<file path="src/rtl/ahb_dma_xfer_ctrl.sv">
// ahb_dma_xfer_ctrl: single-channel DMA transfer sequencer.
// Runs a read-then-write ping-pong of single beats. One data word is buffered
// between the read and write phases. Source and destination addresses advance
// by the transfer size after each accepted beat.
// Optional feature macro: AHB_DMA_1K_BOUNDARY_EN enables the brk_1k output,
// which flags a 1 KB boundary crossing. Without it, brk_1k is tied low.
module ahb_dma_xfer_ctrl #(
  parameter int CNT_W = 12
) (
  input  logic             clk,
  input  logic             rst,
  input  logic             ch_load,
  input  logic [31:0]      src_addr_in,
  input  logic [31:0]      dst_addr_in,
  input  logic [CNT_W-1:0] tot_sz,
  input  logic [2:0]       size,
  input  logic             src_inc,
  input  logic             dst_inc,
  input  logic             ch_abort,
  input  logic             beat_rd_done,
  input  logic [31:0]      rd_data,
  input  logic             beat_wr_done,
  output logic [31:0]      src_addr,
  output logic [31:0]      dst_addr,
  output logic [31:0]      wr_data,
  output logic [CNT_W-1:0] remaining,
  output logic             rd_req,
  output logic             wr_req,
  output logic             busy,
  output logic             done,
  output logic             err,
  output logic             brk_1k
);

  typedef enum logic [1:0] {S_IDLE, S_RD, S_WR, S_DONE} state_t;

  state_t           r_state;
  state_t           w_state_nxt;
  logic [31:0]      r_src;
  logic [31:0]      r_dst;
  logic [31:0]      r_wdata;
  logic [CNT_W-1:0] r_rem;
  logic [1:0]       r_size;
  logic             r_src_inc;
  logic             r_dst_inc;
  logic             r_err;
  logic             w_load_ok;
  logic             w_load_bad;
  logic             w_rd_acc;
  logic             w_wr_acc;
  logic [31:0]      w_src_nxt;
  logic [31:0]      w_dst_nxt;

  // The increment is split into two 16-bit halves with an explicit carry
  // between them. The result matches a plain 32-bit add modulo 2^32.
  function automatic logic [31:0] addr_inc(input logic [31:0] a, input logic [1:0] sz);
    logic [16:0] lo;
    logic [15:0] hi;
    lo = {1'b0, a[15:0]} + (17'd1 << sz);
    hi = a[31:16] + {15'd0, lo[16]};
    return {hi, lo[15:0]};
  endfunction

  // State register.
  always_ff @(posedge clk) begin
    if (rst) r_state <= S_IDLE;
    else     r_state <= w_state_nxt;
  end

  // Next-state decode and beat-acceptance qualifiers; abort wins over strobes.
  always_comb begin
    w_state_nxt = r_state;
    w_load_ok   = 1'b0;
    w_load_bad  = 1'b0;
    w_rd_acc    = 1'b0;
    w_wr_acc    = 1'b0;
    case (r_state)
      S_IDLE: begin
        if (ch_load) begin
          if (size <= 3'd2) begin
            w_load_ok   = 1'b1;
            w_state_nxt = (tot_sz == '0) ? S_DONE : S_RD;
          end else begin
            w_load_bad  = 1'b1;
          end
        end
      end
      S_RD: begin
        if (ch_abort) begin
          w_state_nxt = S_IDLE;
        end else if (beat_rd_done) begin
          w_rd_acc    = 1'b1;
          w_state_nxt = S_WR;
        end
      end
      S_WR: begin
        if (ch_abort) begin
          w_state_nxt = S_IDLE;
        end else if (beat_wr_done) begin
          w_wr_acc    = 1'b1;
          w_state_nxt = (r_rem <= CNT_W'(1)) ? S_DONE : S_RD;
        end
      end
      default: begin
        w_state_nxt = S_IDLE;
      end
    endcase
  end

  // Next address values, shared by the address registers and boundary detect.
  always_comb begin
    w_src_nxt = r_src;
    w_dst_nxt = r_dst;
    if (w_load_ok) begin
      w_src_nxt = src_addr_in;
      w_dst_nxt = dst_addr_in;
    end else begin
      if (w_rd_acc && r_src_inc) w_src_nxt = addr_inc(r_src, r_size);
      if (w_wr_acc && r_dst_inc) w_dst_nxt = addr_inc(r_dst, r_size);
    end
  end

  // Job registers: addresses, counter, buffered data and latched job settings.
  always_ff @(posedge clk) begin
    if (rst) begin
      r_src     <= '0;
      r_dst     <= '0;
      r_wdata   <= '0;
      r_rem     <= '0;
      r_size    <= '0;
      r_src_inc <= 1'b0;
      r_dst_inc <= 1'b0;
      r_err     <= 1'b0;
    end else begin
      r_src <= w_src_nxt;
      r_dst <= w_dst_nxt;
      r_err <= w_load_bad;
      if (w_load_ok) begin
        r_rem     <= tot_sz;
        r_size    <= size[1:0];
        r_src_inc <= src_inc;
        r_dst_inc <= dst_inc;
      end else if (w_wr_acc) begin
        r_rem     <= r_rem - CNT_W'(1);
      end
      if (w_rd_acc) r_wdata <= rd_data;
    end
  end

`ifdef AHB_DMA_1K_BOUNDARY_EN
  logic r_rd_seen;
  logic r_wr_seen;
  logic r_brk;
  logic w_rd_seen_nxt;
  logic w_wr_seen_nxt;

  // A break applies only after the first beat of a phase, and only at a 1 KB boundary.
  always_comb begin
    w_rd_seen_nxt = w_load_ok ? 1'b0 : (r_rd_seen | w_rd_acc);
    w_wr_seen_nxt = w_load_ok ? 1'b0 : (r_wr_seen | w_wr_acc);
  end

  // Boundary flag, registered alongside the address it refers to.
  always_ff @(posedge clk) begin
    if (rst) begin
      r_rd_seen <= 1'b0;
      r_wr_seen <= 1'b0;
      r_brk     <= 1'b0;
    end else begin
      r_rd_seen <= w_rd_seen_nxt;
      r_wr_seen <= w_wr_seen_nxt;
      r_brk     <= ((w_state_nxt == S_RD) && (w_src_nxt[9:0] == 10'd0) && w_rd_seen_nxt) ||
                   ((w_state_nxt == S_WR) && (w_dst_nxt[9:0] == 10'd0) && w_wr_seen_nxt);
    end
  end

  assign brk_1k = r_brk;
`else
  assign brk_1k = 1'b0;
`endif

  assign src_addr  = r_src;
  assign dst_addr  = r_dst;
  assign wr_data   = r_wdata;
  assign remaining = r_rem;
  assign rd_req    = (r_state == S_RD);
  assign wr_req    = (r_state == S_WR);
  assign busy      = (r_state == S_RD) || (r_state == S_WR);
  assign done      = (r_state == S_DONE);
  assign err       = r_err;

endmodule

</file>
<file path="config.mk">
export PLATFORM = ihp-sg13g2
export DESIGN_NAME = ahb_dma_xfer_ctrl
export DESIGN_NICKNAME = d
export VERILOG_FILES = /design/src/rtl/ahb_dma_xfer_ctrl.sv
export SDC_FILE = /design/constraint.sdc
export NUM_CORES = 1
export LEC_CHECK = 0
export BUFFER_PORTS_ARGS = -buffer_cell sg13g2_buf_4
export CAP_MARGIN = 20
export CELL_PAD_IN_SITES_DETAIL_PLACEMENT = 2
export CELL_PAD_IN_SITES_GLOBAL_PLACEMENT = 2
export CORE_MARGIN = 35
export CORE_UTILIZATION = 35
export DETAILED_ROUTE_END_ITERATION = 7
export MAX_ROUTING_LAYER = Metal4
export PLACE_DENSITY = 0.91
export SKIP_LAST_GASP = 1
export SYNTH_ARGS = -nofsm -noshare
export SYNTH_HDL_FRONTEND = slang
export SYNTH_SLANG_ARGS = --single-unit
</file>
<file path="constraint.sdc">
create_clock -name clk -period 3.4 [get_ports clk]
set_clock_uncertainty 0.15 [all_clocks]
set_input_delay 0.68 -clock clk [delete_from_list [all_inputs] [get_ports clk]]
set_output_delay 0.68 -clock clk [all_outputs]
set_load 0.01 [all_outputs]
</file>
After elaboration in Yosys (flattened, before gate mapping)
Index checks and enable logic that the tools add are counted.

storage, ports and cells
  bits in registers = 115

operators by class
  add/sub/neg operators = 5
  $lt $le $gt $ge = 2
  equality and inequality tests = 7
  shift-type cells = 1
  multiplexer cells = 25
  bitwise operators = 2
  reductions and logical operators = 10

operators with widths
  kind                                                   number
  2-to-1 mux 32 bit                                      4
  adder 16 x 17 -> 17 bit                                2
  adder 16 x 1 -> 16 bit                                 2
  2-to-1 mux 12 bit                                      2
  << shifter 1 x 2 -> 17 bit (first input constant)      1
  2-to-1 mux 2 bit                                       8
  <= comparator 12 x 1 -> 1 bit (second input constant)  1
  zero test 12 bit                                       1
  subtractor 12 x 1 -> 12 bit (second input constant)    1
  2-to-1 mux 1 bit                                       10
  inequality test 3 bit (second input constant)          2
  one-hot mux 2 bit (3 select lines)                     1
  nonzero test 2 bit                                     3
  equality test 2 bit (second input constant)            2
  inequality test 2 bit (second input constant)          2
  AND reduction 4 bit                                    1
  <= comparator 3 x 2 -> 1 bit (second input constant)   1
  OR reduction 3 bit                                     1
  equality test 2 x 1 -> 1 bit (second input constant)   1
  logical AND 1 bit                                      2
  zero test 2 bit                                        1
  inverter 1 bit                                         2
  logical OR 1 bit                                       1

Logic depth before layout (Yosys ltp)
Gate-level depths: netlist of the first run.

  depth after elaboration = 6
  depth in mapped cells = 9
  mapped depth without buffers = 5

Worst setup path before layout of the first run
Ideal clock, no wire load.

  path kind = in2reg
  from = in ch_abort
  to = reg r_dst[18] (netlist: dst_addr[18])
  data arrival time = 1568 ps
  setup slack = 1559 ps
  stages = 9
  path buffers = 4
  cell sequence = buf_2 > nand3b_1 > buf_1 > nor2_1 > buf_2 > buf_2 > nand4_1 > xor2_1 > a21oi_1

between the ends
  word-level cells in the longest chain between the ends = 4

ends and longest elaborated chain
  what                                 line  source
  start: declaration                   19    input logic ch_abort,
  2-to-1 mux 1 bit                     97    if (ch_abort) begin
  2-to-1 mux 1 bit                     77    case (r_state)
  logical AND 1 bit                    119   if (w_wr_acc && r_dst_inc) w_dst_nxt = addr_inc(r_dst, r_size);
  nonzero test 2 bit (no source line)  --
  end signal: assignment               136   r_dst <= w_dst_nxt;
  end: declaration                     40    logic [31:0] r_dst;

Every way passes these cells.
A chain may end at the register's enable or synchronous reset.

Final worst setup path of the first run
  from = reg r_size[0]
  to = reg r_dst[23] (netlist: dst_addr[23])

between the ends
  word-level cells in the longest chain between the ends = 5

ends and longest elaborated chain
  what                        line  source
  start: declaration          43    logic [1:0] r_size;
  start signal: assignment    140   r_size <= size[1:0];
  << shifter 1 x 2 -> 17 bit  59    lo = {1'b0, a[15:0]} + (17'd1 << sz);
  adder 16 x 17 -> 17 bit     59
  adder 16 x 1 -> 16 bit      60    hi = a[31:16] + {15'd0, lo[16]};
  2-to-1 mux 32 bit           119
  2-to-1 mux 32 bit           114   if (w_load_ok) begin

Every way passes these cells. The select of a mux whose other input is x is not followed.

==> impl_metrics.yaml, run 1 <==
synthesis:
  ys.flop_type: "dfrbpq_1"
  synthXorXnorAreaFrac: 0.0264
  muxShareOfSynthArea: 0.0244
  synth_comb_area_leader: "simple AND/OR/NAND/NOR gates"
  synth_cell_types: 35
  synth_area_mm2: 0.0126
  synth-compound-area-share: 0.120
  synth-seq-area-share: 0.445
  netlist_instances: 844
  yosys.area_share.simple: 0.319
  synthesis.yosys.warnings: 1
  synth.ff_latch_count: 115
  avgSynthCellArea_um2: 15.0
sta:
  maxSlewHeadroom: 0.833
  hold_viol: 0
  final_max_slew_viol_count: 0
  holdWs_ps: 153
  fin_ws_ps: 1330
  setup_viol_count_final: 0
  drv_fanout: 1
  post-route-period-util: 0.608
  worst_slew_pin_slew_ps: 418
  rsz0062_at_grt: "no"
  setup_tns_ps: 0
  fmax_mhz: 484
  min_period_ps: 2070
power:
  peakVddDrop_uv: 6340
  p_leak_nw: 1150
  power_mw: 4.29
  p_per_area_mw_per_mm2: 234
clock_network:
  htree_num_levels: 5
  worstSkewPairLatency_ps: 370
  post-cts-setup-buffers: 0
  cts-buffers-inserted: 49
  cts_resized: 0
  root_buffer: "buf_8"
  hold_buffers: 0
  cts_tree: "done"
  cts.path.max_buffers: 3
  clock_sinks: 115
  clk_pin_slew_ps: 20
setup_path:
  crit_required_ps: 3480
  arrival_ps: 2150
  worstSetupPathType: "reg2reg"
  start_kind: "flip-flop"
  endpoint_kind: "flip-flop"
  critPathMaxFanout: 8
place:
  place.gp.congestion: 0.738
  portBuffers: 231
  dp_cells: 1195
  dp_hpwl_um: 36500
  pre_cts_ws_ps: 1020
  dpl-instance-area_mm2: 0.0168
status:
  failed_checks: "max-fanout violations"
  outcome: "finished with violations"
finish:
  final_cells: 1257
  drive_above_1_share: 0.230
  post-route-util: 0.522
  fin_nets: 1365
  fin_area_mm2: 0.0183
  num_antenna_cells: 0
  area_growth_pct: 45.1
  fillers: 2267
floorplanning:
  die_area_mm2: 0.0676
  rows: 49
  initial_core_util: 0.360
  taps: 0
  die_x_um: 260
  core_mm2: 0.0351
  die_y_um: 260
  num_io_pins: 233
global_routing:
  grt_pass1_vias: 8281
  grt_pass1_wl_um: 67700
  antenna_found_initial: 0
  grtUsageTotal: 0.122
  grt_overflow_total: 0
  grt_max_degree: 17
routing:
  drt_iter0_drc: 487
  routed_via_density: 5.96
  wl_um: 46300
  wl_per_cell_um: 36.8
  num_vias: 7493
  ant_nets: 0
  drcViolationCount: 0
  first_pass_iters: 4
hold_path:
  hold_class: "reg2reg"
flow_run:
  drv_cap: 0
[path summary, 6_finish.rpt]
check                      startpoint                        end  slack, ps  cells after the start
max            r_size[0]$_SDFFE_PP0P_  dst_addr[23]$_SDFFE_PP0P_       1330                      8
min          wr_data[16]$_SDFFE_PP0P_   wr_data[16]$_SDFFE_PP0P_        150                      2
max reg2reg    r_size[0]$_SDFFE_PP0P_  dst_addr[23]$_SDFFE_PP0P_       1330                      8
min reg2reg  wr_data[16]$_SDFFE_PP0P_   wr_data[16]$_SDFFE_PP0P_        150                      2
[sequential cells by signal, indices dropped and copies added (netlist names)]
name       cells
r_size         2
r_state        2
dst_addr      32
err            1
wr_data       32
r_dst_inc      1
src_addr      32
remaining     12
r_src_inc      1
[logic make-up after synthesis]
| family | Yosys count |
|---|---|
| buffers and inverters | 103 |
| xor gates and xnor gates | 23 |
| DFF | 115 |
| muxes | 17 |
| and+or+nand+nor | 424 |
| AOI/OAI and AO/OA | 160 |
| other | 2 |
[layer usage]
layer   part of all wire  up-vias  global-route usage  wire, um
Metal1                 -     3787                   -         -
Metal2              0.54     3622               0.217     25000
Metal3              0.45       84               0.142     20900
Metal4            0.0081        0                   0       376
Metal5                 0        -                   -         0
[worst max-delay path, stage by stage, from the launching register on]
cell,delay (ps)
dfrbpq_1,180
buf_1,180
nand2_1,200
a221oi_1,250
buf_1,210
buf_1,190
nand4_1,290
o21ai_1,200
o21ai_1,90
[cells in the mapped netlist (11+ instances only)]
cell type	number	area share
dfrbpq_1	115	0.45
nand2_1	109	0.063
a21oi_1	82	0.059
nand3_1	76	0.055
buf_1	61	0.035
o21ai_1	59	0.042
nor2_1	38	0.022
nor3_1	38	0.027
nand4_1	34	0.029
and3_1	23	0.023
inv_1	21	0.0090
and2_1	17	0.012
mux2_1	17	0.024
nor4_1	17	0.015
and4_1	15	0.017
nand3b_1	15	0.015
buf_2	13	0.0093
xor2_1	12	0.014
xnor2_1	11	0.013
[where the power goes]
group / internal (mW) / switching (mW)
Sequential: 1.90 / 0.0430
Combinational: 0.171 / 0.179
Clock: 1.40 / 0.590
Total: 3.48 / 0.812
[area by class of cell]
cell class	instances	area [um2]	area share
clock buffers	49	1500	0.0820
clock inverters	13	70.8	0.00386
inverters	21	114	0.00623
multi-input cells	624	6190	0.337
flip-flops and latches	115	5630	0.307
tie cells	116	842	0.0459
repair buffers	319	3990	0.218
[layout by cell type, fill, tap and decap left out, types with 12 or more instances in the layout]
cell type / instances
buf_4: 231
dfrbpq_1: 115
tiehi: 115
nand2_1: 109
buf_1: 87
a21oi_1: 82
nand3_1: 76
o21ai_1: 59
nor2_1: 38
nor3_1: 38
inv_1: 34
nand4_1: 34
buf_8: 33
and3_1: 23
and2_1: 17
mux2_1: 17
nor4_1: 17
buf_16: 16
nand3b_1: 15
and4_1: 15
xor2_1: 12
(Power assumes the default switching activity.)
==> run 2: changes to the inputs <==
CORE_UTILIZATION = 30   (was 35)
PLACE_DENSITY = 0.83   (was 0.91)
clock period = 1.9 ns   (was 3.4 ns; I/O delays follow)
==> run 2 against run 1 <==
  * The flow still finishes with violations (max-fanout violations)
  * First-iteration DRC count shrank 31%
  * Flip-flop and latch count is the same
  * Largest cell class unchanged
  * Highest routed layer unchanged
  * Cell count grew 2.7%
  * Worst hold slack lost 130 ps
  * Clock power grew 78%
  * Sequential power grew 78%
  * Fmax grew 23%
==> impl_metrics.yaml, run 2 (synthesized netlist as in run 1, its figures left out) <==
status:
  outcome: "finished with violations"
  failed_checks: "max-fanout violations"
clock_network:
  worstSkewPairLatency_ps: 370
  cts.path.max_buffers: 3
  post-cts-setup-buffers: 0
  clock_sinks: 115
  root_buffer: "buf_8"
  clk_pin_slew_ps: 20
  cts-buffers-inserted: 49
  cts_tree: "done"
  htree_num_levels: 5
  cts_resized: 0
finish:
  layout_common_cells: "buf_4 (234), dfrbpq_1 (115), tiehi (115)"
  mostFrequentLayoutCell: "buf_4"
  final_cells: 1291
  multi_input_area_mm2: 0.00619
  area_growth_pct: 47.9
  regArea_mm2: 0.00563
  fin_nets: 1399
  drive_above_1_share: 0.240
  post-route-util: 0.455
  num_antenna_cells: 0
  fillers: 2719
setup_path:
  timing.rr.start: "r_size[0]$_SDFFE_PP0P_"
  crit_required_ps: 2000
  slowest_stage: "dfrbpq_1"
  critPathMaxFanout: 8
  r2r_cells: 7
  cp_slowest_stage_delay_ps: 250
  start_kind: "flip-flop"
  r2r_slack_ps: 220
  path_cells: "buf_1 > o21ai_1 > and2_1 > nor3_1 > buf_1 > and4_1 > nor3_1"
  cpLargestDelayFamily: "simple AND/OR/NAND/NOR gates"
  r2r-end: "src_addr[26]$_SDFFE_PP0P_"
  worstSetupPathType: "reg2reg"
  endpoint_kind: "flip-flop"
  arrival_ps: 1780
  worst-path-buf-inv: 2
floorplanning:
  die_y_um: 275
  die_x_um: 275
  core_mm2: 0.0411
  rows: 53
  taps: 0
  num_io_pins: 233
  initial_core_util: 0.308
  die_area_mm2: 0.0758
power:
  peakVddDrop_uv: 8620
  p_int_mw: 6.24
  switching_share: 0.187
  p_leak_nw: 1500
  pwr-share-comb: 0.083
  pwr-share-seq: 0.453
  p_per_area_mw_per_mm2: 411
  power_frac_clock: 0.464
  p_sw_mw: 1.44
global_routing:
  grt_overflow_total: 0
  grt_max_degree: 17
  grt_pass1_wl_um: 67300
  grt_pass1_vias: 8352
  antenna_found_initial: 0
  grtUsageTotal: 0.109
sta:
  post-route-period-util: 0.882
  drv_fanout: 1
  maxSlewHeadroom: 0.837
  rsz0062_at_grt: "no"
  min_period_ps: 1680
  fin_ws_ps: 224
  setup_viol_count_final: 0
  final_max_slew_viol_count: 0
  hold_viol: 0
  worst_slew_pin_slew_ps: 410
  setup_tns_ps: 0
  fmax_mhz: 597
place:
  place.gp.congestion: 0.724
  dp_hpwl_um: 37100
  dp_cells: 1228
  pre_cts_ws_ps: -11.2
  portBuffers: 231
routing:
  routed_via_density: 5.83
  wl_metal3_um: 20800
  drt_iter0_drc: 335
  metal2_length_um: 23800
  wl_per_cell_um: 35.5
  wl_um: 45800
  top_layer: "Metal4"
  num_vias: 7524
  metal4_length_um: 1150
  drcViolationCount: 0
  first_pass_iters: 4
  ant_nets: 0
hold_path:
  hold_class: "in2reg"
  min_from: "ch_load"
  min_to: "err$_SDFF_PP0_"
  worstHoldPathCells: 3
flow_run:
  drv_cap: 0
[run 2: worst max-delay path by stage]
| stage | end | start | depth (start not counted) | slack, ps |
|---|---|---|---|---|
| 2_1_floorplan | dst_addr[18]$_SDFFE_PP0P_ | ch_abort | 9 | 360 |
| 5_1_grt | src_addr[26]$_SDFFE_PP0P_ | r_size[0]$_SDFFE_PP0P_ | 7 | 50 |
| 6_report | src_addr[26]$_SDFFE_PP0P_ | r_size[0]$_SDFFE_PP0P_ | 7 | 220 |
| 4_1_cts | src_addr[26]$_SDFFE_PP0P_ | r_size[0]$_SDFFE_PP0P_ | 7 | 200 |
| 3_3_place_gp | src_addr[26]$_SDFFE_PP0P_ | beat_rd_done | 8 | 40 |
| 3_5_place_dp | src_addr[26]$_SDFFE_PP0P_ | beat_rd_done | 8 | -10 |
[run 2: metal layers]
metal | up-vias | global-route usage
Metal1 | 3868 | -
Metal2 | 3557 | 0.190
Metal3 | 99 | 0.129
Metal4 | 0 | 0.00173
Metal5 | - | -
[run 2: cell type report]
type | instances | area share
Clock buffer | 49 | 0.0804
Clock inverter | 13 | 0.00378
Inverter | 21 | 0.00611
Multi-Input combinational cell | 624 | 0.331
Sequential cell | 115 | 0.301
Tie cell | 116 | 0.0450
Timing Repair Buffer | 353 | 0.232
[run 2: tightest hold or removal path: cells and delay by family]
| kind | cells | cell delay (ps) |
|---|---|---|
| buffers and inverters | 1 | 60 |
| AND/OR/NAND/NOR | 2 | 60 |
[run 2: timing repair]
action | CTS | global route
endpoints found under the hold margin | 0 | 1
setup endpoints to repair | 0 | 0
hold buffers | 0 | 1
[run 2: per-stage QoR]
step	power, mW	cell area [um2]	hold slack, ps
floorplan	3.74	13500	128
global placement	4.13	17100	139
detailed placement	4.14	17100	145
CTS	7.72	18700	1.78
global route	7.94	18700	0.321
finish	7.68	18700	24.0
[run 2: power groups by stage]
stage	sequential [mW]	clock, mW	combinational [mW]
final	3.48	3.56	0.639
after global routing	3.49	3.75	0.704
after CTS	3.48	3.60	0.645
after detailed placement	3.50	0	0.637
after global placement	3.50	0	0.625
after floorplan	3.50	0	0.243
